===== src/rtl/multicycle_ctrl.sv =====
// Multi-cycle MIPS main controller: sequences each instruction over 2-5 states and
// drives every datapath enable/select combinationally from the registered state.
//
// state   | meaning
// FETCH   | IR <- mem[PC], PC <- PC+4
// DECODE  | branch target -> ALUOut, dispatch on OpCode/func
// EXE_R   | R-type ALU op on A,B
// EXE_I   | I-type ALU op on A,Ext
// MEM_ADR | effective address A+SignExt
// MEM_RD  | data memory read
// MEM_WB  | MDR -> rt
// MEM_WR  | data memory write
// ALU_WB  | ALUOut -> rd/rt
// BRANCH  | beq compare, PC <- ALUOut on zero
// JUMP    | j/jal/jr PC update (jal links $31)
module multicycle_ctrl (
  input  logic       clk,
  input  logic       reset,
  input  logic [5:0] OpCode,
  input  logic [5:0] func,
  input  logic       zero,
  input  logic       overflow,
  input  logic       AddressError,
  output logic       PCWrite,
  output logic       IRWrite,
  output logic [1:0] PCSrc,
  output logic       ALUSrcA,
  output logic [1:0] ALUSrcB,
  output logic [2:0] ALUop,
  output logic [1:0] Extop,
  output logic [1:0] RegDst,
  output logic [1:0] WBSel,
  output logic       RegWrite,
  output logic       MemWrite,
  output logic [3:0] state,
  output logic       instr_done,
  output logic       illegal
);

  typedef enum logic [3:0] {
    FETCH   = 4'd0,
    DECODE  = 4'd1,
    EXE_R   = 4'd2,
    EXE_I   = 4'd3,
    MEM_ADR = 4'd4,
    MEM_RD  = 4'd5,
    MEM_WB  = 4'd6,
    MEM_WR  = 4'd7,
    ALU_WB  = 4'd8,
    BRANCH  = 4'd9,
    JUMP    = 4'd10
  } state_t;

  localparam logic [2:0] ALU_ADD  = 3'b000;
  localparam logic [2:0] ALU_SUB  = 3'b001;
  localparam logic [2:0] ALU_OR   = 3'b010;
  localparam logic [2:0] ALU_SLT  = 3'b011;
  localparam logic [2:0] ALU_PASS = 3'b100;

  state_t cur_q;
  state_t next_state;
  // Suppress flag: overflow from EXE_I or address error from MEM_RD
  logic   flag_q;

  logic is_r, op_addu, op_subu, op_slt, op_jr;
  logic op_addi, op_ori, op_lui, op_lw, op_sw, op_beq, op_j, op_jal;
  logic r_alu, i_alu;

  assign is_r    = (OpCode == 6'b000000);
  assign op_addu = is_r && (func == 6'b100001);
  assign op_subu = is_r && (func == 6'b100011);
  assign op_slt  = is_r && (func == 6'b101010);
  assign op_jr   = is_r && (func == 6'b001000);
  assign op_addi = (OpCode == 6'b001000);
  assign op_ori  = (OpCode == 6'b001101);
  assign op_lui  = (OpCode == 6'b001111);
  assign op_lw   = (OpCode == 6'b100011);
  assign op_sw   = (OpCode == 6'b101011);
  assign op_beq  = (OpCode == 6'b000100);
  assign op_j    = (OpCode == 6'b000010);
  assign op_jal  = (OpCode == 6'b000011);
  assign r_alu   = op_addu || op_subu || op_slt;
  assign i_alu   = op_addi || op_ori || op_lui;

  assign state = cur_q;

  always_comb begin
    next_state = FETCH;
    case (cur_q)
      FETCH:   next_state = DECODE;
      DECODE: begin
        if (r_alu)                       next_state = EXE_R;
        else if (i_alu)                  next_state = EXE_I;
        else if (op_lw || op_sw)         next_state = MEM_ADR;
        else if (op_beq)                 next_state = BRANCH;
        else if (op_j || op_jal || op_jr) next_state = JUMP;
        else                             next_state = FETCH;
      end
      EXE_R:   next_state = ALU_WB;
      EXE_I:   next_state = ALU_WB;
      MEM_ADR: next_state = op_lw ? MEM_RD : (op_sw ? MEM_WR : FETCH);
      MEM_RD:  next_state = MEM_WB;
      default: next_state = FETCH;
    endcase
  end

  always_ff @(posedge clk) begin
    if (reset) begin
      cur_q  <= FETCH;
      flag_q <= 1'b0;
    end else begin
      cur_q <= next_state;
      case (cur_q)
        FETCH:   flag_q <= 1'b0;
        EXE_I:   flag_q <= overflow;
        MEM_RD:  flag_q <= AddressError;
        default: flag_q <= flag_q;
      endcase
    end
  end

  always_comb begin
    PCWrite    = 1'b0;
    IRWrite    = 1'b0;
    PCSrc      = 2'b00;
    ALUSrcA    = 1'b0;
    ALUSrcB    = 2'b00;
    ALUop      = ALU_ADD;
    Extop      = 2'b00;
    RegDst     = 2'b00;
    WBSel      = 2'b00;
    RegWrite   = 1'b0;
    MemWrite   = 1'b0;
    instr_done = 1'b0;
    illegal    = 1'b0;
    case (cur_q)
      FETCH: begin
        IRWrite = 1'b1;
        PCWrite = 1'b1;
        ALUSrcB = 2'b01;
      end
      DECODE: begin
        ALUSrcB = 2'b11;
        Extop   = 2'b01;
        if (!(r_alu || i_alu || op_lw || op_sw || op_beq || op_j || op_jal || op_jr)) begin
          illegal    = 1'b1;
          instr_done = 1'b1;
        end
      end
      EXE_R: begin
        ALUSrcA = 1'b1;
        if (op_subu)     ALUop = ALU_SUB;
        else if (op_slt) ALUop = ALU_SLT;
        else             ALUop = ALU_ADD;
      end
      EXE_I: begin
        ALUSrcA = 1'b1;
        ALUSrcB = 2'b10;
        if (op_ori) begin
          Extop = 2'b00;
          ALUop = ALU_OR;
        end else if (op_lui) begin
          Extop = 2'b10;
          ALUop = ALU_PASS;
        end else begin
          Extop = 2'b01;
          ALUop = ALU_ADD;
        end
      end
      MEM_ADR: begin
        ALUSrcA = 1'b1;
        ALUSrcB = 2'b10;
        Extop   = 2'b01;
      end
      MEM_WB: begin
        RegWrite   = !flag_q;
        WBSel      = 2'b01;
        instr_done = 1'b1;
      end
      MEM_WR: begin
        MemWrite   = !AddressError;
        instr_done = 1'b1;
      end
      ALU_WB: begin
        RegWrite   = !(op_addi && flag_q);
        RegDst     = is_r ? 2'b01 : 2'b00;
        instr_done = 1'b1;
      end
      BRANCH: begin
        ALUSrcA    = 1'b1;
        ALUop      = ALU_SUB;
        PCSrc      = 2'b01;
        PCWrite    = zero;
        instr_done = 1'b1;
      end
      JUMP: begin
        PCWrite    = 1'b1;
        instr_done = 1'b1;
        PCSrc      = op_jr ? 2'b11 : 2'b10;
        if (op_jal) begin
          RegWrite = 1'b1;
          RegDst   = 2'b10;
          WBSel    = 2'b10;
        end
      end
      default: ;
    endcase
    // A reset edge must never commit a write or report a completion
    if (reset) begin
      PCWrite    = 1'b0;
      IRWrite    = 1'b0;
      RegWrite   = 1'b0;
      MemWrite   = 1'b0;
      instr_done = 1'b0;
      illegal    = 1'b0;
    end
  end

endmodule

===== config.mk =====
export PLATFORM = ihp-sg13g2
export DESIGN_NAME = multicycle_ctrl
export DESIGN_NICKNAME = d
export VERILOG_FILES = /design/src/rtl/multicycle_ctrl.sv
export SDC_FILE = /design/constraint.sdc
export NUM_CORES = 1
export LEC_CHECK = 0
export BUFFER_PORTS_ARGS = -buffer_cell sg13g2_buf_2
export CAP_MARGIN = 20
export CORE_AREA = 18 18 81 84
export DETAILED_ROUTE_END_ITERATION = 8
export DIE_AREA = 0 0 99 102
export PLACE_DENSITY = 0.6
export SYNTH_ARGS = -nofsm -noshare
export SYNTH_HDL_FRONTEND = slang
export SYNTH_SLANG_ARGS = --single-unit

===== constraint.sdc =====
create_clock -name clk -period 0.8 [get_ports clk]
set_input_delay 0.04 -clock clk [delete_from_list [all_inputs] [get_ports clk]]
set_output_delay 0.04 -clock clk [all_outputs]
set_load 0.02 [all_outputs]

After elaboration in Yosys (flattened, before gate mapping). Cells that the tools add are included.

Muxes and demuxes: 39. Reductions and logical operators: 31. Equal/unequal tests: 22.

Operator list (count): equality test 6 bit, second input constant (5); equality test 6 x 4 -> 1 bit, second input constant (4); 2-to-1 mux 4 bit (5); case mux 4 bit (5 select lines) (1); equality test 4 x 3 -> 1 bit, second input constant (4); case mux 2 bit (2 select lines) (4); logical OR 1 bit (14); 2-to-1 mux 1 bit (14); equality test 4 bit, second input constant (3); equality test 6 x 2 -> 1 bit, second input constant (2); 2-to-1 mux 3 bit (4); 2-to-1 mux 2 bit (5); case mux 3 bit (3 select lines) (1); equality test 4 x 2 -> 1 bit, second input constant (2); OR reduction 2 bit (4); equality test 6 x 3 -> 1 bit, second input constant (1); logical NOT 6 bit (1); case mux 1 bit (3 select lines) (2); case mux 2 bit (3 select lines) (1); logical AND 1 bit (5); OR reduction 5 bit (1); equality test 4 x 1 -> 1 bit, second input constant (1); logical NOT 4 bit (1); case mux 1 bit (2 select lines) (2); other kinds (3) (5).

Register bits: 5. Input bits: 17. Output and inout bits: 24. Logic and storage cells: 94.

Logic depth before layout (Yosys ltp). Gate-level depths: netlist of run 1.

Depth after elaboration: 14. Depth in mapped cells: 6. Mapped depth without buffers: 5.

Least setup slack after synthesis of run 1. OpenSTA, ideal clock, no wires.

Path type: flip-flop to output port. Start: register cur_q[1], in the netlist state[1]. End: output RegWrite. Arrival: 1.282 ns. Setup slack: -0.522 ns. Data required time: 0.760 ns. Stages on the path, launching flop included: 6. Buffers on the path: 1. Path through: dfrbpq_1 > buf_2 > nand2_1 > nor4_1 > nor3_1 > nor3_1.

Cells in the longest elaborated chain, start to end: 3. Elaborated cells on any way between the ends: 5. Classes of those cells: 3 x eq/ne; 2 x mux.

Ends and longest elaborated chain: start: declaration (line 60) `state_t cur_q;`; start signal: assignment (line 112) `cur_q <= next_state;`; equality test 4 bit or equality test 4 x 3 -> 1 bit (tied branches) (line 136) `case (cur_q)`; case mux 1 bit (3 select lines) * (line 136); 2-to-1 mux 1 bit * (line 209) `if (reset) begin`; end: declaration (line 33) `output logic RegWrite,`.

Mark *: on every way between the ends. The rest lies on a longest branch, timed or not.

Worst setup path after layout of run 1.
Start: register cur_q[3], in the netlist state[3]. End: output instr_done.

Cells in the longest elaborated chain, start to end: 4. Elaborated cells on any way between the ends: 9. Classes of those cells: 6 x eq/ne; 2 x mux; 1 x reduce/logical.

Ends and longest elaborated chain: equality test 4 bit or equality test 4 x 3 -> 1 bit (tied branches) (line 136); OR reduction 5 bit (no source line); case mux 1 bit (2 select lines) * (line 136); 2-to-1 mux 1 bit * (line 209); end: declaration (line 36) `output logic instr_done,`.

Marks and branches as above.

==> out/qor.yml, run 1 <==
global_route:
  grt_pass1_vias: 1213
  groute.usage.overall_pct: 6.71
  grt_remaining_overflow: 0
  grt_pass1_wl_um: 7630
  grt_max_degree: 8
  antenna_found_initial: 0
finish:
  diodes: 0
  final-instance-count-excl-fill: 234
  nets: 252
  final_layout_size_suffix_gt1_share_pct: 47.9
  fillers: 215
  synthToLayoutAreaGrowth_pct: 89.8
critical_path:
  crit_top_cell: "or2_1"
  endpoint_kind: "primary output"
  slowest_delay_ns: 0.22
  path_cells: "or2_1 -> nor2_2 -> nand2_2 -> nor4_2 -> or2_1 -> buf_8"
  cp_max_fo: 5
  crit_required_ns: 0.76
  critPathKind: "reg2out"
  worst_setup_path_start_kind: "flop"
  crit_path_top_delay_cell: "dfrbpq_2"
  arrival_ns: 0.99
timing:
  rsz0062_at_grt: "yes"
  drv_fanout: 0
  fin_skew_ns: 0.00654
  worstMarginPinSlew_ns: 0.205
  fin_crit_ns: 1.03
  hold_slack_ns: 0.131
  drv_slew: 0
  setup_viol: 22
  setup_slack_ns: -0.233
  fin_crit_sh_pct: 129
  hold_violations: 0
  slew_headroom_pct: 91.8
  clock.fmax_mhz: 968
yosys:
  synth_seq_cells: 5
  syn_area_per_cell_um2: 10.7
  synth.cell_area_mm2: 0.00139
  synth_cell_types: 29
  ys_seq_area_share_pct: 17.6
  synthCells: 130
  synth-warning-count: 1
min_path:
  min_path_type: "in2reg"
floorplanning:
  start_util_pct: 34.7
  dieArea_mm2: 0.0101
  nWellTaps: 0
  fp-row-count: 17
  die_h_um: 102
  die_w_um: 99
  io_pins: 41
  fp.coreArea_mm2: 0.00401
power_and_ir_drop:
  seq_power_share_pct: 43.3
  ir_worst_vdd_uv: 2610
  p_per_area_mw_per_mm2: 307
  p_leak_nw: 107
  p_int_uw: 572
  total_power_uw: 811
  clockPowerShare_pct: 18.5
  p_comb_share_pct: 38.1
  switching_share_pct: 29.4
  p_switching_uw: 239
place:
  dpl.cell_count: 216
  dpl.hpwl_um: 3820
  gp_congestion: 0.489
  port_buffers: 40
drt:
  vias: 1218
  wl_per_cell_um: 20.8
  wl_um: 4870
  drc: 0
  viasPerCell: 5.21
  dr.pass1.iters: 4
  ant_nets: 0
  drtIter0Drc: 85
cts:
  cts-root-buf: "buf_2"
  clock-sinks: 5
  clk_pin_slew_ns: 0.05
  ctsHtreeMaxLevel: 1
  cts_tree: "done"
  numCtsBuffers: 3
  worstSkewPairLatency_ns: 0.15
  cts_buffer_depth: 2
job:
  cap_viol_max_count: 0
run_status:
  violations: "setup timing"
  status: "complete, but fails checks"
## through the flow
step / setup slack (ns) / TNS, ns / util (%) / instance area [µm²]
floorplan: -0.129 / -0.444 / - / 1530
global placement: -0.0831 / -0.701 / 54.8 / 2200
detailed placement: -0.101 / -0.875 / 54.8 / 2200
CTS: -0.208 / -2.60 / 62.4 / 2500
global route: -0.299 / -4.30 / 65.8 / 2640
finish: -0.233 / -3.05 / 65.8 / 2640
## power by group through the flow
stage | sequential [mW] | clock (mW) | combinational, mW
2_1_floorplan | 0.359 | 0 | 0.130
4_1_cts | 0.351 | 0.148 | 0.288
6_report | 0.352 | 0.150 | 0.309
3_3_place_gp | 0.358 | 0 | 0.247
5_1_grt | 0.352 | 0.161 | 0.336
3_5_place_dp | 0.358 | 0 | 0.252
## path summary, 6_finish.rpt
| path | start | endpoint | slack [ns] | depth (start not counted) |
|---|---|---|---|---|
| setup / recovery | state[3]$_SDFF_PP0_ | instr_done | -0.23 | 6 |
| hold / removal | reset | flag_q$_SDFFE_PP0P_ | 0.13 | 2 |
| setup reg to reg | state[2]$_SDFF_PP0_ | flag_q$_SDFFE_PP0P_ | -0.20 | 8 |
| hold reg to reg | flag_q$_SDFFE_PP0P_ | flag_q$_SDFFE_PP0P_ | 0.34 | 2 |
## metal layers
layer   track usage [%]  vias up  routed length, µm
Metal4                0        0                141
Metal5                0        -                  0
Metal2             19.4      534               2930
Metal1                -      656                  -
Metal3             8.55       28               1800
## cell usage after synthesis
| master | number | area [µm²] |
|---|---|---|
| nor2_1 | 19 | 138 |
| nand2_1 | 13 | 94.3 |
| inv_1 | 12 | 65.3 |
| a21oi_1 | 11 | 99.8 |
| nor3_1 | 9 | 81.6 |
| nor2b_1 | 8 | 72.6 |
| o21ai_1 | 8 | 72.6 |
| a22oi_1 | 5 | 54.2 |
| dfrbpq_1 | 5 | 245 |
| buf_1 | 4 | 29.0 |
| nand3_1 | 4 | 36.3 |
| nor4_1 | 4 | 43.5 |
| or2_1 | 4 | 36.3 |
| a221oi_1 | 3 | 43.5 |
| nand2b_1 | 3 | 27.2 |
| nor3_2 | 3 | 49.0 |
| buf_2 | 2 | 18.1 |
| nand4_1 | 2 | 21.8 |
| a21o_1 | 1 | 12.7 |
| and2_1 | 1 | 9.07 |
| and4_1 | 1 | 14.5 |
| buf_8 | 1 | 23.6 |
| mux2_1 | 1 | 18.1 |
| nand3b_1 | 1 | 12.7 |
| nor4_2 | 1 | 21.8 |
| or3_1 | 1 | 12.7 |
| tiehi | 1 | 7.26 |
| xnor2_1 | 1 | 14.5 |
| xor2_1 | 1 | 14.5 |
## timing repair
item | 4_1_cts | 5_1_grt
hold endpoints to repair | 0 | 0
cloned | 0 | 0
pin swaps | 12 | 11
hold buffers | 0 | 0
endpoints found under the setup margin | 21 | 26
resized for setup | 36 | 19
setup buffers | 12 | 5
## sequential cells by signal, summed over array words and instances, names as in the netlist
signal	flops
flag_q	1
state	4
## cell families (layout without fill, tap and decap cells)
logic type	count (synthesis)	in the layout	synth area share, %
AND/OR/NAND/NOR	74	74	48.3
AO/OA/AOI/OAI	28	28	20.4
buffers and inverters	19	119	9.79
flip-flops	5	5	17.6
XOR/XNOR	2	2	2.09
other	1	5	0.522
multiplexers	1	1	1.31
## cells in the final DEF, fill, tap and decap left out, types with 5 or more instances in the layout
cell type | synthesis | routed
inv_1 | 12 | 10
buf_1 | 4 | 39
nor2b_1 | 8 | 5
buf_2 | 2 | 52
a21oi_1 | 11 | 5
nor3_2 | 3 | 10
o21ai_1 | 8 | 8
buf_8 | 1 | 13
nor2_2 | 0 | 8
nor2_1 | 19 | 11
tiehi | 1 | 5
a22oi_1 | 5 | 5
nand2_1 | 13 | 6
nand2_2 | 0 | 7
a21oi_2 | 0 | 6
## layout make-up
class	count	area (µm²)	share of cell area, %
clock buffers	3	27.2	1.03
clock inverters	1	5.44	0.206
inverters	12	70.8	2.68
multi-input cells	105	1180	44.8
flip-flops and latches	5	252	9.56
tie cells	5	36.3	1.38
repair buffers	103	1060	40.3
## critical path: cells and delay by family (launching register included)
family                 cells  cell delay [ns]
buffers and inverters      1             0.08
DFF                        1             0.22
and+or+nand+nor            5             0.54
Note: power is estimated with default switching activity, not from simulation.
==> run 2, diff against run 1 <==
- clock period: 0.8 -> 0.95 ns (I/O delays scaled with it)
==> run 2 against run 1 <==
The flow still finishes with violations (setup timing). Via count down 1.5%. Count of clock-buffer cells in the layout unchanged. Global-route usage down 0.37 points. First-iteration DRC count down 39%. Largest cell class unchanged. Die area unchanged. Worst setup slack better by 0.11 ns. Critical path depth up 1. Worst hold slack worse by 0.037 ns. Power down 19%.
==> out/qor.yml, run 2 (synthesis results as in run 1) <==
cts:
  cts_tree: "done"
  numCtsBuffers: 3  # unchanged
  ctsHtreeMaxLevel: 1  # unchanged
  cts_buffer_depth: 2  # unchanged
  clk_pin_slew_ns: 0.05  # about the same
  worstSkewPairLatency_ns: 0.15  # about the same
  clock-sinks: 5  # unchanged
  cts-root-buf: "buf_2"
floorplanning:
  nWellTaps: 0  # unchanged
  fp-row-count: 17  # unchanged
  die_h_um: 102  # unchanged
  die_w_um: 99  # unchanged
  fp.coreArea_mm2: 0.00401  # unchanged
  start_util_pct: 34.7  # unchanged
  dieArea_mm2: 0.0101  # unchanged
  io_pins: 41  # unchanged
timing:
  worstMarginPinSlew_ns: 0.214  # +0.00950 ns
  clock.fmax_mhz: 935
  rsz0062_at_grt: "yes"
  final.setup.tns_ns: -0.533  # +2.52 ns
  setup_viol: 12  # -45%
  hold_slack_ns: 0.0942  # -0.0369 ns
  drv_slew: 0  # unchanged
  fin_skew_ns: 0.0112  # +0.00468 ns
  fin_crit_ns: 1.07
  drv_fanout: 0  # unchanged
  setup_slack_ns: -0.120  # +0.113 ns
  hold_violations: 0  # unchanged
  fin_crit_sh_pct: 113
  slew_headroom_pct: 91.5  # -0.38 points
critical_path:
  rr_worst_depth: 5  # -3
  worst_setup_path_start_kind: "flop"
  crit_end: "RegWrite"
  worst_r2r_endpoint: "state[1]$_SDFF_PP0_"
  cp-startpoint: "state[3]$_SDFF_PP0_"
  critPathKind: "reg2out"
  cp_max_fo: 6  # +1
  endpoint_kind: "primary output"
  rrSetupSlack_ns: 0.02  # +0.22 ns
  r2r_start: "state[1]$_SDFF_PP0_"
  arrival_ns: 1.02  # +0.03 ns
  crit_required_ns: 0.90  # +0.14 ns
drt:
  viasPerCell: 5.53  # +6.2%
  ant_nets: 0  # unchanged
  drtIter0Drc: 52  # -39%
  wl_um: 4740  # -2.7%
  vias: 1200  # -1.5%
  dr.pass1.iters: 4  # unchanged
  wl_per_cell_um: 21.9  # +5.0%
  drc: 0  # unchanged
finish:
  final_layout_size_suffix_gt1_share_pct: 40.1  # -7.8 points
  diodes: 0  # unchanged
  synthToLayoutAreaGrowth_pct: 68.5
  nets: 235  # -6.7%
  largest_register_ffs: 4  # unchanged
  final-instance-count-excl-fill: 217  # -7.3%
  layout_common_cells: "buf_2, buf_1, nor2_1"
  final_common_cell: "buf_2"
  fillers: 243  # +13%
global_route:
  grt_max_degree: 9  # +1
  groute.usage.overall_pct: 6.34  # -0.37 points
  grt_pass1_wl_um: 7420  # -2.8%
  antenna_found_initial: 0  # unchanged
  grt_remaining_overflow: 0  # unchanged
  grt_pass1_vias: 1174  # -3.2%
min_path:
  min_path_type: "in2reg"
power_and_ir_drop:
  ir_worst_vdd_uv: 2670  # +2.3%
  p_per_area_mw_per_mm2: 280  # -8.9%
  p_leak_nw: 116  # +8.6%
place:
  pre_cts_ws_ns: 0.0128  # +0.114 ns
  gp_congestion: 0.516  # +5.5%
  dpl.hpwl_um: 3740  # -2.1%
  dpl.cell_count: 195  # -9.7%
  port_buffers: 40  # unchanged
run_status:
  violations: "setup timing"
  status: "complete, but fails checks"
job:
  cap_viol_max_count: 0  # unchanged
## run 2: changes by cell type in the layout (fill, tap and decap cells not counted), sizes merged
cell and change:
buf -17
## run 2: layout make-up
cell class	instances	area (µm²)	area share, %
inverters	12	70.8	3.02
tie cells	5	36.3	1.55
clock buffers	3	27.2	1.16
flip-flops and latches	5	252	10.8
clock inverters	1	5.44	0.232
multi-input cells	105	1120	47.6
repair buffers	86	835	35.6
## run 2: worst min path at each step
stage	from	endpoint	slack, ns	depth (start not counted)
finish	reset	flag_q$_SDFFE_PP0P_	0.09	2
global route	reset	flag_q$_SDFFE_PP0P_	0.11	2
CTS	reset	flag_q$_SDFFE_PP0P_	0.1	2
detailed placement	reset	flag_q$_SDFFE_PP0P_	0.24	2
global placement	reset	flag_q$_SDFFE_PP0P_	0.25	2
floorplan	reset	flag_q$_SDFFE_PP0P_	0.11	1
## run 2: where the power goes
part | total [mW] | internal (mW) | switching, mW
sequential | 0.296 | 0.292 | 0.00393
combinational | 0.234 | 0.106 | 0.128
clock | 0.126 | 0.0653 | 0.0609
total | 0.656 | 0.463 | 0.192
## run 2: critical path, stage by stage, from the launching register on
cell and delay, ns:
dfrbpq_2 0.21, buf_2 0.08, nand2b_1 0.11, or2_1 0.16
a21oi_2 0.08, nor3_2 0.05, nor3_2 0.07, buf_2 0.11
## run 2: routing by layer
metal | up-vias | GRT usage, % | wire (µm)
Metal4 | 0 | 0 | 210
Metal5 | - | 0 | 0
Metal1 | 626 | - | -
Metal3 | 37 | 8.81 | 1830
Metal2 | 537 | 17.4 | 2710
## run 2: stage by stage
stage                     total power, mW  cell area, µm²  utilization (%)
after floorplan                     0.404            1480                -
after global placement              0.492            1960             48.9
after detailed placement            0.494            1960             48.9
after CTS                           0.631            2150             53.6
after global routing                0.692            2340             58.4
final                               0.656            2340             58.4
## run 2: what timing repair did
item	CTS	global route
setup endpoints to repair	16	20
setup buffers	10	9
pin swaps	5	16
hold buffers	0	0
resized for setup	15	25
==> run 3, diff against run 2 <==
--- a/config.mk
+++ b/config.mk
@@ -7,2 +7,3 @@
 export LEC_CHECK = 0
+export ABC_AREA = 1
 export BUFFER_PORTS_ARGS = -buffer_cell sg13g2_buf_2
@@ -12,3 +13,3 @@
 export DIE_AREA = 0 0 99 102
-export PLACE_DENSITY = 0.6
+export PLACE_DENSITY = 0.54
 export SYNTH_ARGS = -nofsm -noshare
==> constraint.sdc (replaced) <==
create_clock -name clk -period 0.95 [get_ports clk]
set_input_delay 0.095 -clock clk [delete_from_list [all_inputs] [get_ports clk]]
set_output_delay 0.095 -clock clk [all_outputs]
set_load 0.02 [all_outputs]
==> run 3 against run 2 <==
The flow still finishes with violations (setup timing). Core utilization down 1.6 points. Count of clock-buffer cells in the layout unchanged. Sequential power about the same. Combinational power down 15%. Clock skew down 0.010 ns. Synthesized cell count down 7.7%. Design area down 2.7%. Largest power group unchanged. Highest routed layer unchanged.
==> out/qor.yml, run 3 <==
run_status:
  status: "complete, but fails checks"
  violations: "setup timing"
cts:
  numCtsBuffers: 3  # unchanged
  cts-root-buf: "buf_2"
  clock-sinks: 5  # unchanged
  clk_pin_slew_ns: 0.04  # about the same
  worstSkewPairLatency_ns: 0.15  # about the same
  ctsHtreeMaxLevel: 1  # unchanged
  cts_buffer_depth: 2  # unchanged
  cts_tree: "done"
yosys:
  synthCells: 120  # -7.7%
  synth_top_area_cell: "dfrbpq_1"
  synth_top_area_share_pct: 20.6  # +3.0 points
  synth_flop_cell: "dfrbpq_1"
  synth_commonest_cells: "inv_1, nor2_1, nand2_1, a21oi_1, nand3_1"
  yosysMostFrequentCell: "inv_1"
  ys_top_cells_by_area: "dfrbpq_1, nor2_1, inv_1"
  ys_seq_area_share_pct: 20.6  # +3.0 points
  synth_seq_cells: 5  # unchanged
  synth.cell_area_mm2: 0.00119  # -14%
  synth-warning-count: 1  # unchanged
  synth_cell_types: 23  # -21%
  syn_area_per_cell_um2: 9.90  # -7.4%
finish:
  largest_register_ffs: 4  # unchanged
  synthToLayoutAreaGrowth_pct: 91.8
  final-instance-count-excl-fill: 216  # -0.46%
  diodes: 0  # unchanged
  fillers: 261  # +7.4%
  final_common_cell: "buf_2"
  layout_common_cells: "buf_2, buf_1, inv_1"
  nets: 234  # -0.43%
  final_layout_size_suffix_gt1_share_pct: 49.1  # +9.0 points
  utilization_pct: 56.8  # -1.6 points
critical_path:
  arrival_ns: 1.01  # about the same
  endpoint_kind: "primary output"
  worst_setup_path_start_kind: "flop"
  cp_max_fo: 4  # -2
  crit_required_ns: 0.85  # -0.05 ns
  critPathKind: "reg2out"
floorplanning:
  io_pins: 41  # unchanged
  dieArea_mm2: 0.0101  # unchanged
  fp.coreArea_mm2: 0.00401  # unchanged
  fp-row-count: 17  # unchanged
  start_util_pct: 29.6  # -5.0 points
  die_h_um: 102  # unchanged
  die_w_um: 99  # unchanged
  nWellTaps: 0  # unchanged
power_and_ir_drop:
  clockPowerShare_pct: 20.0  # +0.7 points
  p_int_uw: 451  # -2.6%
  ir_worst_vdd_uv: 2240  # -16%
  p_per_area_mw_per_mm2: 273  # -2.5%
  seq_power_share_pct: 47.8  # +2.7 points
  p_switching_uw: 171  # -11%
  p_leak_nw: 120  # +2.6%
  switching_share_pct: 27.4  # -1.9 points
  p_comb_share_pct: 32.2  # -3.4 points
global_route:
  antenna_found_initial: 0  # unchanged
  grt_max_degree: 9  # unchanged
  grt_pass1_vias: 1073  # -8.6%
  groute.usage.overall_pct: 6.30  # -0.042 points
  grt_pass1_wl_um: 6860  # -7.5%
  grt_remaining_overflow: 0  # unchanged
place:
  dpl.cell_count: 182  # -6.7%
  dpl.hpwl_um: 3280  # -12%
  gp_congestion: 0.535  # +3.7%
  port_buffers: 40  # unchanged
timing:
  hold_violations: 0  # unchanged
  hold_slack_ns: 0.122  # +0.0279 ns
  clock.fmax_mhz: 901  # -3.6%
  rsz0062_at_grt: "yes"
  slew_headroom_pct: 88.5  # -3.0 points
  drv_slew: 0  # unchanged
  fin_crit_sh_pct: 117  # +4.2 points
  worstMarginPinSlew_ns: 0.289  # +0.0749 ns
  fin_crit_ns: 1.11  # +0.0403 ns
  setup_viol: 20  # +8
  fin_skew_ns: 0.00104  # -0.0102 ns
  drv_fanout: 0  # unchanged
  setup_slack_ns: -0.160  # -0.0402 ns
drt:
  dr.pass1.iters: 4  # unchanged
  vias: 1115  # -7.1%
  wl_per_cell_um: 21.2  # -3.0%
  ant_nets: 0  # unchanged
  wl_um: 4580  # -3.5%
  drc: 0  # unchanged
  drtIter0Drc: 89  # +71%
  viasPerCell: 5.16  # -6.7%
job:
  cap_viol_max_count: 0  # unchanged
min_path:
  min_path_type: "in2reg"
[run 3: final timing paths]
kind,from,to,slack (ns),cells after the start
setup / recovery,state[3]$_SDFF_PP0_,PCWrite,-0.16,7
hold / removal,reset,flag_q$_SDFFE_PP0P_,0.12,2
setup reg to reg,state[3]$_SDFF_PP0_,flag_q$_SDFFE_PP0P_,0,8
hold reg to reg,flag_q$_SDFFE_PP0P_,flag_q$_SDFFE_PP0P_,0.32,2
[run 3: metal layers]
metal   wire, µm  global-route usage (%)
Metal2      2350                    16.5
Metal5         0                       0
Metal3      1950                    9.44
Metal4       278                       0
[run 3: critical path: stages (launching register included)]
cell and delay (ns):
dfrbpq_2 0.22, inv_4 0.04, nor2_2 0.08, buf_2 0.09, nand3_1 0.12, nand2b_1 0.13, a21oi_2 0.09, buf_8 0.10
[run 3: power by group through the flow]
| stage | logic [mW] | clock network (mW) | registers [mW] |
|---|---|---|---|
| floorplan | 0.0696 | 0 | 0.304 |
| global placement | 0.148 | 0 | 0.302 |
| detailed placement | 0.150 | 0 | 0.301 |
| CTS | 0.184 | 0.128 | 0.297 |
| global route | 0.217 | 0.146 | 0.297 |
| finish | 0.200 | 0.125 | 0.298 |
[run 3: kinds of logic after synthesis]
group                  after synthesis  share of synthesized area (%)
and+or+nand+nor                     71                           52.2
buffers and inverters               25                           12.2
other                                1                          0.611
DFF                                  5                           20.6
AOI/OAI and AO/OA                   18                           14.3
[run 3: area by class of cell]
| class | count | area (µm²) | share of cell area (%) |
|---|---|---|---|
| clock buffers | 3 | 27.2 | 1.19 |
| flip-flops and latches | 5 | 252 | 11.1 |
| repair buffers | 91 | 907 | 39.8 |
| tie cells | 5 | 36.3 | 1.59 |
| clock inverters | 1 | 5.44 | 0.239 |
| multi-input cells | 89 | 907 | 39.8 |
| inverters | 22 | 143 | 6.29 |
[run 3: what timing repair did]
item / 4_1_cts / 5_1_grt
hold buffers: 0 / 0
endpoints found under the setup margin: 19 / 24
pin swaps: 13 / 13
setup buffers: 21 / 16
resized for setup: 22 / 26
[run 3: per-stage QoR]
| step | area [µm²] | TNS [ns] | power [mW] | worst slack [ns] |
|---|---|---|---|---|
| finish | 2280 | -2.09 | 0.622 | -0.160 |
| global route | 2280 | -3.79 | 0.661 | -0.240 |
| CTS | 2100 | -1.84 | 0.609 | -0.125 |
| detailed placement | 1770 | -0.0108 | 0.451 | -0.00753 |
| global placement | 1770 | 0 | 0.450 | 0.000839 |
| floorplan | 1290 | -0.0523 | 0.374 | -0.0278 |
